### src/rtl/demux_stream_router.sv
// demux_stream_router: registered, flow-controlled 1-to-M demultiplexer.
// Each output channel owns a one-entry holding register. Unicast words go to
// the channel chosen by in_sel, and broadcast words load every channel at once.
// Words addressed beyond the last channel are accepted, discarded and counted.
module demux_stream_router #(
    parameter int N  = 8,
    parameter int M  = 4,
    parameter int SW = $clog2(M)
) (
    input  logic                clk,
    input  logic                rst,
    input  logic                in_valid,
    output logic                in_ready,
    input  logic [N-1:0]        in_data,
    input  logic [SW-1:0]       in_sel,
    input  logic                in_bcast,
    output logic [M-1:0]        out_valid,
    input  logic [M-1:0]        out_ready,
    output logic [M-1:0][N-1:0] out_data,
    output logic [7:0]          drop_cnt
);

    // Holding registers and the discard counter.
    logic [M-1:0]        r_valid;
    logic [M-1:0][N-1:0] r_data;
    logic [7:0]          r_drop_cnt;

    // Decode and handshake wires.
    logic [M-1:0] w_free;      // channel empty or draining this cycle
    logic [M-1:0] w_hit;       // one-hot decode of in_sel
    logic         w_sel_ok;    // in_sel names an existing channel
    logic         w_sel_free;  // the addressed channel can take a word
    logic         w_accept;    // input transfer this cycle
    logic [M-1:0] w_load;      // per-channel load strobe
    logic         w_drop;      // accepted word is discarded

    // Select decode, ready generation and per-channel load strobes.
    // in_ready only depends on in_sel, in_bcast and channel state, never on in_valid/in_data.
    always_comb begin
        // NOTE: every signal driven here gets a default first, so no path leaves it unassigned (no latch).
        w_free     = ~r_valid | out_ready;
        w_hit      = '0;
        w_sel_ok   = 1'b0;
        w_sel_free = 1'b0;
        in_ready   = 1'b1;
        w_accept   = 1'b0;
        w_load     = '0;
        w_drop     = 1'b0;

        for (int k = 0; k < M; k++) begin
            w_hit[k] = (in_sel == SW'(k));
        end
        w_sel_ok   = |w_hit;
        w_sel_free = |(w_hit & w_free);

        // Broadcast needs every channel free (no partial broadcast); an
        // out-of-range select is always ready because the word is just dropped.
        if (in_bcast) begin
            in_ready = &w_free;
        end else if (w_sel_ok) begin
            in_ready = w_sel_free;
        end else begin
            in_ready = 1'b1;
        end

        w_accept = in_valid & in_ready;
        if (w_accept) begin
            w_load = in_bcast ? {M{1'b1}} : w_hit;
        end
        w_drop = w_accept & ~in_bcast & ~w_sel_ok;
    end

    // Channel holding registers: load wins over drain, so a simultaneous
    // drain and load keeps valid high with the new word and no bubble.
    always_ff @(posedge clk) begin
        // NOTE: state is updated with non-blocking assignments so every register samples pre-edge values.
        if (rst) begin
            r_valid <= '0;
            // NOTE: the data registers are reset too because consumers are promised zero data after reset.
            r_data  <= '0;
        end else begin
            for (int k = 0; k < M; k++) begin
                if (w_load[k]) begin
                    r_data[k]  <= in_data;
                    r_valid[k] <= 1'b1;
                end else if (out_ready[k]) begin
                    r_valid[k] <= 1'b0;
                end
            end
        end
    end

    // Saturating count of words discarded for an out-of-range select.
    always_ff @(posedge clk) begin
        if (rst) begin
            r_drop_cnt <= '0;
        end else if (w_drop && (r_drop_cnt != 8'hFF)) begin
            r_drop_cnt <= r_drop_cnt + 8'd1;
        end
    end

    assign out_valid = r_valid;
    assign out_data  = r_data;
    assign drop_cnt  = r_drop_cnt;

endmodule

### config.mk
export PLATFORM = asap7
export DESIGN_NAME = demux_stream_router
export DESIGN_NICKNAME = d
export VERILOG_FILES = /design/src/rtl/demux_stream_router.sv
export SDC_FILE = /design/constraint.sdc
export NUM_CORES = 1
export LEC_CHECK = 0
export ABC_AREA = 1
export ABC_CLOCK_PERIOD_IN_PS = 470
export BUFFER_PORTS_ARGS = -buffer_cell BUFx2_ASAP7_75t_R
export CAP_MARGIN = 25
export CELL_PAD_IN_SITES_DETAIL_PLACEMENT = 1
export CELL_PAD_IN_SITES_GLOBAL_PLACEMENT = 1
export CORE_ASPECT_RATIO = 0.6
export CORE_MARGIN = 1
export CORE_UTILIZATION = 45
export CORNER = BC
export CTS_CLUSTER_DIAMETER = 50
export CTS_CLUSTER_SIZE = 28
export DETAILED_ROUTE_END_ITERATION = 16
export PLACE_DENSITY_LB_ADDON = 0.1
export SYNTH_ARGS = -nofsm -noshare
export SYNTH_HDL_FRONTEND = slang
export SYNTH_SLANG_ARGS = --single-unit
### constraint.sdc
# times in ps, capacitances in fF
create_clock -name clk -period 470 [get_ports clk]
set_input_delay 141 -clock clk [delete_from_list [all_inputs] [get_ports clk]]
set_output_delay 141 -clock clk [all_outputs]
set_load 0.5 [all_outputs]
; ---- Yosys cells after proc, flatten, opt, wreduce, memory -nomap -nowiden
; Cells that the tools add are included.
; W data, S select, Z words.
[totals]
register_bits = 44
[op_classes]
addsub = 1
n_eq_ne = 4
muxes = 12
n_bitwise = 8
reduce_logical = 9
[ops]
columns = op, n
row1 = $mux W1, 10
row2 = $add A8 B1 Y8 const B, 1
row3 = $mux W4, 2
row4 = $ne A8 B8 Y1 const B, 1
row5 = $reduce_bool A2 Y1, 4
row6 = $reduce_or A4 Y1, 2
row7 = $and A4 B4 Y4, 1
row8 = $eq A2 B2 Y1 const B, 2
row9 = $not A4 Y4, 1
row10 = $or A4 B4 Y4, 1
row11 = $reduce_and A4 Y1, 1
row12 = $and A1 B1 Y1, 3
row13 = $eq A2 B1 Y1 const B, 1
row14 = $logic_not A2 Y1, 1
row15 = $not A1 Y1, 2
row16 = $logic_and A1 B1 Y1, 1

; ---- Logic depth before layout (Yosys ltp)
; Gate-level depths: netlist (run 1).
[logic_depth]
word_depth = 10
depth_mapped = 10
mapped_depth_nobuf = 8

; ---- Worst setup path before layout (run 1)
; OpenSTA, ideal clock, no wires.
[synth_path]
kind = input port to output port
from = input port in_bcast
to = output port in_ready
t_arrival_ps = 206.0
slack_ps = 123.0
path_stages = 6
n_path_buf = 1
path_cell_list = BUFx6f -> INVx4 -> NAND3x2 -> OAI21x1 -> NAND2x2 -> NAND2x1
[synth_between]
elab_chain_len = 1
[synth_rtl]
columns = item, line
row1 = "start, declared", 16  ; input logic in_bcast,
row2 = $mux W1, 58  ; if (in_bcast) begin
row3 = "end, declared", 13  ; output logic in_ready,
; Every way passes these cells.

; ---- Worst setup path after layout (run 1)
[layout_path]
from = input port in_sel[1]
to = output port in_ready
[layout_between]
elab_chain_len = 5
elab_cells_between_ends = 9
cone_classes = 3 x eq/ne / 2 x mux / 1 x bitwise / 3 x reduce/logical
[layout_rtl]
columns = item, line
row1 = "start, declared", 15  ; input logic [SW-1:0] in_sel,
row2 = $eq A2 B1 Y1 (tied with other cells), 51  ; w_hit[k] = (in_sel == SW'(k));
row3 = $and A4 B4 Y4, 54  ; w_sel_free = |(w_hit & w_free);
row4 = $reduce_or A4 Y1, 54
row5 = $mux W1 *, 60  ; end else if (w_sel_ok) begin
row6 = $mux W1 *, 58
; Mark *: on every way between the ends. The rest lies on a longest branch, timed or not.

==> results_dict.tcl, run 1 <==
set metrics [dict create \
    whs_path_depth 3 \
    min_from "out_data[17]" \
    finalSetupTns_ps 0 \
    syn_area_um2 33.6 \
    slew_viol_final 0 \
    worstMarginPinSlew_ps 176 \
    yosys_most_used_dff "DFFHQNx1" \
    max_stage_delay_ps 21 \
    cp.arrival_ps 245 \
    reg2regPathDepth 8 \
    dieArea_um2 114 \
    top_layer_used "M5" \
    numCtsBuffers 5 \
    slew_headroom_pct 44.9 \
    h-tree-depth 2 \
    vias_per_cell 6.28 \
    die-width_um 13.2 \
    min_period_over_period_pct 82.1 \
    first_pass_iters 4 \
    start_kind "input port" \
    crit_type "input port to output port" \
    layout_min_cycle_time_ps 386 \
    grt_use_total_pct 7.28 \
    clock-sinks 36 \
    dp_hpwl_um 499 \
    port_buffers 54 \
    drive_above_1_share_pct 27.8 \
    hold_buffers 0 \
    synthMostInstantiatedCell "INVx1" \
    worstReg2RegEnd "out_data[19]" \
    drv_cap 0 \
    initial_core_util_pct 46.6 \
    rsz0062_at_grt "false" \
    coreArea_um2 72.1 \
    dr_wl_m4_um 42 \
    die_h_um 8.69 \
    vdd_ir_drop_max_uv 2510 \
    first_global_vias 2120 \
    vias 2153 \
    ctsResizeCount 0 \
    root_buffer "BUFx4" \
    synth.area.top_cells "DFFHQNx1, NAND3x1, AOI21x1" \
    syn2layout_area_growth_pct 9.99 \
    drcViolationCount 0 \
    synth_commonest_cells "INVx1, AOI21x1, DFFHQNx1, OAI21x1, NAND3x1" \
    p_per_area_mw_per_mm2 7430 \
    cp_max_fo 5 \
    synthArstFlopShare_pct 0 \
    power_leakage_nw 21.6 \
    crit_chain "BUFx2, INVx4, NOR2x2, NAND2x1, NAND2x1, OAI21x1, NAND2x1, BUFx2" \
    ant_nets 0 \
    grt_pass1_wl_um 1040 \
    fin_skew_ps 2.14 \
    yosysSeqAreaShare_pct 31.3 \
    grt_max_degree 37 \
    syn_avg_cell_area_um2 0.132 \
    cts_tree "done" \
    antenna_cells 0 \
    drtIter0Drc 26 \
    m2_length_um 305 \
    gp_congestion 0.535 \
    critPathSlowestCell "BUFx2" \
    gr-total-overflow 0 \
    final_nets 312 \
    yosysTopAreaCell "DFFHQNx1" \
    boundaryPins 63 \
    hp-class "flip-flop to flip-flop" \
    r2r_start "out_valid[0]" \
    clkTransAtPathRegs_ps 16 \
    wl_m3_um 268 \
    whs_ps 43.5 \
    wl_um 644 \
    required_ps 329 \
    critPathCaptureType "output port" \
    yosysUniqueCellTypes 24 \
    cpMostUsedCell "NAND2x1" \
    synth_top_area_share_pct 31.3 \
    stdcell_area_um2 36.9 \
    yosysWarnings 1 \
    hold_viol 0 \
    hold_end "out_data[17]" \
    row_count 24 \
    postCtsSetupBuffers 0 \
    netlist_instances 254 \
    r2r_slack_ps 233 \
    max_freq_mhz 2590 \
    dpl_cell_area_um2 36.2 \
    clock_path_buffers 2 \
    clk_latency_ps 41 \
    status "completed" \
    finalSetupViolCount 0 \
    ys_ff_latch 36 \
    wl_per_cell_um 1.88 \
]
## logic make-up after synthesis
logic type | share of synthesized area [%]
other | 0.130
AND/OR/NAND/NOR | 25.0
AO/OA/AOI/OAI | 26.7
buffers and inverters | 16.8
flip-flops | 31.3
## worst max path at each step
stage | to | slack [ps] | startpoint
2_1_floorplan | in_ready | 123 | in_bcast
3_3_place_gp | in_ready | 86 | in_sel[1]
3_5_place_dp | in_ready | 85 | in_sel[1]
4_1_cts | in_ready | 85 | in_sel[1]
5_1_grt | in_ready | 80 | in_sel[1]
6_report | in_ready | 84 | in_sel[1]
## state kept, by name (all words and copies together) (netlist names)
name and flops:
out_data 32, out_valid 4
## layer usage
metal | track usage (%) | vias up
M5 | 2.40 | 0
M2 | 18.6 | 1161
M3 | 12.0 | 93
M7 | 0 | -
M6 | 0 | 0
M1 | - | 863
M4 | 2.71 | 36
## area by class of cell
| type | count | area (µm²) |
|---|---|---|
| Clock buffer | 8 | 0.773 |
| Inverter | 49 | 2.36 |
| Sequential cell | 36 | 10.5 |
| Fill cell | 515 | 35.2 |
| Tie cell | 8 | 0.350 |
| Tap cell | 48 | 1.40 |
| Multi-Input combinational cell | 138 | 17.4 |
| Timing Repair Buffer | 56 | 4.17 |
## report_power, final
part	switching (mW)	internal (mW)
logic	0.0490	0.0238
clock network	0.0384	0.0360
registers	0.00247	0.125
total	0.0898	0.185
## layout by cell type (no fill, tap or decap), types with 3 or more instances in the layout
cell type / instances
INVx1: 43
TIELOx1: 8
OAI21x1: 36
NOR2x2: 5
INVx4: 4
NAND3x1: 32
NAND2x2: 3
DFFHQNx1: 36
AOI21x1: 39
BUFx4: 5
NOR2x1: 7
BUFx2: 56
NAND2x1: 10
## through the flow
stage	std cells	setup slack, ps	utilization [%]	power [mW]
after floorplan	261	123	-	0.198
after global placement	335	85.8	50.2	0.204
after detailed placement	335	84.6	50.2	0.205
after CTS	343	84.6	51.2	0.277
after global routing	343	80.1	51.2	0.283
final	343	84.3	51.2	0.274
## worst max-delay path: cells and delay by family
family,cells,cell delay [ps]
AO/OA/AOI/OAI,1,14
buffers and inverters,3,47
AND/OR/NAND/NOR,4,40
Power figures use the tool's default switching activity.
==> inputs of run 2 (changes only) <==
- ABC_CLOCK_PERIOD_IN_PS: 470 -> 340
- CORE_UTILIZATION: 45 -> 38
- clock period: 470 -> 340 ps (I/O delays scaled with it)
==> run 2 against run 1 <==
Against the previous run:
- critical path depth stayed put
- critical path type unchanged
- largest cell class unchanged
- largest power group unchanged
- first-iteration DRC count fell by 35%
- global-route usage down 0.65 points
- register-to-register slack worse by 120 ps
- non-clock buffer count is 4 higher
- setup slack lost 54 ps
- via count increased by 0.19%
==> results_dict.tcl, run 2 (synthesis gave the netlist of run 1 again) <==
set metrics [dict create \
    grt_max_degree 37 \
    clock_path_buffers 2 \
    finalSetupViolCount 0 \
    h-tree-depth 2 \
    dp_hpwl_um 523 \
    nFillCells 568 \
    cp.arrival_ps 207 \
    first_pass_iters 3 \
    critPathCaptureType "output port" \
    coreArea_um2 84.9 \
    postCtsSetupBuffers 0 \
    power_leakage_nw 22.0 \
    row_count 26 \
    r2r_slack_ps 116 \
    grt_pass1_wl_um 1050 \
    grt_use_total_pct 6.63 \
    die_h_um 9.28 \
    vdd_ir_drop_max_uv 2160 \
    p_per_area_mw_per_mm2 10200 \
    drive_above_1_share_pct 28.8 \
    worstMarginPinSlew_ps 179 \
    hold_viol 0 \
    m2_length_um 313 \
    gr-total-overflow 0 \
    cts_tree "done" \
    gp_congestion 0.566 \
    clkTransAtPathRegs_ps 17 \
    vias 2157 \
    max_freq_mhz 3230 \
    drv_cap 0 \
    wl_per_cell_um 1.91 \
    fin_skew_ps 1.87 \
    hold_buffers 0 \
    multi_input_area_um2 17.4 \
    port_buffers 54 \
    clock-sinks 36 \
    drtIter0Drc 17 \
    reg2regPathDepth 9 \
    numCtsBuffers 5 \
    dr_wl_m4_um 56 \
    crit_type "input port to output port" \
    slew_headroom_pct 43.9 \
    utilization_pct 44.2 \
    ant_nets 0 \
    max_stage_delay_ps 21 \
    seq_area_um2 10.5 \
    layout_min_cycle_time_ps 309 \
    status "completed" \
    final_nets 316 \
    hp-class "flip-flop to flip-flop" \
    slew_viol_final 0 \
    cp_max_fo 5 \
    final_common_cell "BUFx2" \
    final_cell_mix "BUFx2, INVx1, AOI21x1, OAI21x1, DFFHQNx1" \
    cpMostUsedCell "NAND2x1" \
    required_ps 238 \
    root_buffer "BUFx4" \
    largest_register_ff_count 32 \
    min_period_over_period_pct 91.0 \
    clk_latency_ps 41 \
    start_kind "input port" \
    critPathSlowestCell "BUFx2" \
    antenna_cells 0 \
    syn2layout_area_growth_pct 11.7 \
    initial_core_util_pct 39.5 \
    whs_path_depth 3 \
    ctsResizeCount 0 \
    drcViolationCount 0 \
    wl_um 670 \
    die-width_um 14.1 \
    dieArea_um2 131 \
    vias_per_cell 6.15 \
    rsz0062_at_grt "false" \
    top_layer_used "M5" \
    boundaryPins 63 \
    wl_m3_um 269 \
    first_global_vias 2080 \
    crit_chain "BUFx2, INVx4, NOR2x2, NAND2x1, NAND2x1, OAI21x1, NAND2x1, BUFx2" \
    finalSetupTns_ps 0 \
]
-- run 2: cell types whose count changed in the layout (fill, tap and decap cells not counted) --
cell	change
BUFx3	+2
BUFx6f	+2
-- run 2: layer usage --
layer / vias up / GRT usage (%)
M4: 41 / 3.04
M5: 0 / 2.55
M1: 871 / -
M2: 1145 / 16.8
M3: 100 / 10.4
M6: 0 / 0
M7: - / 0
-- run 2: worst max-delay path: cells and delay by family --
| kind | cells | cell delay [ps] |
|---|---|---|
| buf+inv | 3 | 46 |
| compound gates | 1 | 14 |
| simple gates | 4 | 42 |
-- run 2: layout make-up --
type / instances / area share (%)
Clock buffer: 8 / 2.06
Inverter: 49 / 6.30
Multi-Input combinational cell: 138 / 46.3
Sequential cell: 36 / 28.0
Tap cell: 52 / 4.04
Tie cell: 8 / 0.933
Timing Repair Buffer: 60 / 12.4
-- run 2: report_power, final --
part | internal, mW | switching, mW
Sequential | 0.172 | 0.00333
Combinational | 0.0349 | 0.0687
Clock | 0.0498 | 0.0540
Total | 0.257 | 0.126
-- run 2: path summary, 6_finish.rpt --
kind | startpoint | endpoint
worst max-delay path | in_sel[1] | in_ready
worst min-delay path | out_data[8] | out_data[8]
worst max register to register | out_valid[2] | out_data[15]
worst min register to register | out_data[8] | out_data[8]
-- run 2: metrics by stage --
stage          std cells  cell area [µm²]  hold slack, ps  worst slack, ps  total power [mW]
2_1_floorplan        261             33.9            42.6             71.0             0.273
3_3_place_gp         343             36.7            43.4             33.8             0.286
3_5_place_dp         343             36.7            43.7             31.7             0.286
4_1_cts              351             37.5            44.1             31.5             0.387
5_1_grt              351             37.5            44.8             27.7             0.397
6_report             351             37.5            43.6             30.7             0.383
==> inputs of run 3 (changes only) <==
- CTS_CLUSTER_SIZE: 28 -> 25
- MAX_ROUTING_LAYER: not set -> M5
- SETUP_SLACK_MARGIN: not set -> 20.0
==> run 3 against run 2 <==
Against the previous run:
- final cell count unchanged
- combinational power about the same
- register-to-register slack about the same
- count of clock-buffer cells in the layout unchanged
- setup slack better by 0.84 ps
- largest power group unchanged
==> results_dict.tcl, run 3 (synthesis gave the netlist of run 1 again) <==
set metrics [dict create \
    whs_ps 43.6 \
    clock_path_buffers 2 \
    setup_slack_ps 31.6 \
    p_per_area_mw_per_mm2 10200 \
    grt_use_total_pct 8.55 \
    port_buffers 54 \
    critPathCaptureType "output port" \
    first_pass_iters 3 \
    final_nets 316 \
    whs_path_depth 3 \
    grt_max_degree 37 \
    h-tree-depth 2 \
    vdd_ir_drop_max_uv 1930 \
    fin_skew_ps 1.95 \
    drcViolationCount 0 \
    final_cell_mix "BUFx2, INVx1, AOI21x1, OAI21x1, DFFHQNx1" \
    crit_type "input port to output port" \
    hold_buffers 0 \
    numCtsBuffers 5 \
    utilization_pct 44.2 \
    reg2regPathDepth 9 \
    antenna_cells 0 \
    die_h_um 9.28 \
    wl_per_cell_um 1.92 \
    rsz0062_at_grt "false" \
    finalSetupViolCount 0 \
    hp-class "flip-flop to flip-flop" \
    power_leakage_nw 22.0 \
    dp.cells 343 \
    worstMarginPinSlew_ps 183 \
    ctsResizeCount 0 \
    status "completed" \
    hold_viol 0 \
    layoutNonFillerInstCount 351 \
    wl_um 673 \
    root_buffer "BUFx4" \
    dpl_cell_area_um2 36.7 \
    slew_headroom_pct 42.7 \
    ant_nets 0 \
    coreArea_um2 84.9 \
    stdcell_area_um2 37.5 \
    syn2layout_area_growth_pct 11.7 \
    final_common_cell "BUFx2" \
    cp_max_fo 5 \
    min_period_over_period_pct 90.7 \
    cp.arrival_ps 206 \
    drtIter0Drc 18 \
    drv_cap 0 \
    start_kind "input port" \
    row_count 26 \
    layout_min_cycle_time_ps 308 \
    cts_tree "done" \
    clk_latency_ps 41 \
    drive_above_1_share_pct 28.8 \
    finalSetupTns_ps 0 \
    initial_core_util_pct 39.5 \
    pre_cts_slack_ps 32.1 \
    vias_per_cell 6.12 \
    die-width_um 14.1 \
    largest_register_ff_count 32 \
    first_global_vias 2110 \
    boundaryPins 63 \
    required_ps 238 \
    vias 2148 \
    clkTransAtPathRegs_ps 16 \
    max_freq_mhz 3240 \
    slew_viol_final 0 \
    totalPowerFinal_uw 383 \
    dp_hpwl_um 523 \
    postCtsSetupBuffers 0 \
    grt_pass1_wl_um 1060 \
    gp_congestion 0.567 \
    clock-sinks 36 \
    gr-total-overflow 0 \
    dieArea_um2 131 \
]
## run 3: cell counts in the layout (fill, tap and decap cells not counted)
Identical to the previous run, type by type.
## run 3: worst paths after layout
kind                     start  slack (ps)            to
hold / removal     out_data[8]          44   out_data[8]
setup / recovery     in_sel[1]          32      in_ready
hold reg to reg    out_data[8]          44   out_data[8]
setup reg to reg  out_valid[2]         118  out_data[15]
## run 3: power breakdown
part | internal [mW] | total [mW] | switching [mW] | leakage (nW)
logic | 0.0349 | 0.104 | 0.0688 | 15.6
registers | 0.172 | 0.176 | 0.00334 | 5.89
clock network | 0.0498 | 0.104 | 0.0540 | 0.554
## run 3: routing by layer
metal / track usage [%] / up-vias / wire (µm)
M1: - / 871 / -
M3: 10.5 / 94 / 273
M4: 2.52 / 41 / 41
M6: - / 0 / 0
M7: - / - / 0
M5: 2.10 / 0 / 27
M2: 17.4 / 1142 / 330
## run 3: critical path, cell delays in order
cell     delay [ps]
BUFx2            21
INVx4            13
NOR2x2           11
NAND2x1          14
NAND2x1           9
OAI21x1          14
NAND2x1           8
BUFx2            14
## run 3: layout make-up
type,count,area [µm²]
Fill cell,585,47.4
Multi-Input combinational cell,138,17.4
Sequential cell,36,10.5
Timing Repair Buffer,60,4.64
Inverter,49,2.36
Tap cell,52,1.52
Clock buffer,8,0.773
Tie cell,8,0.350
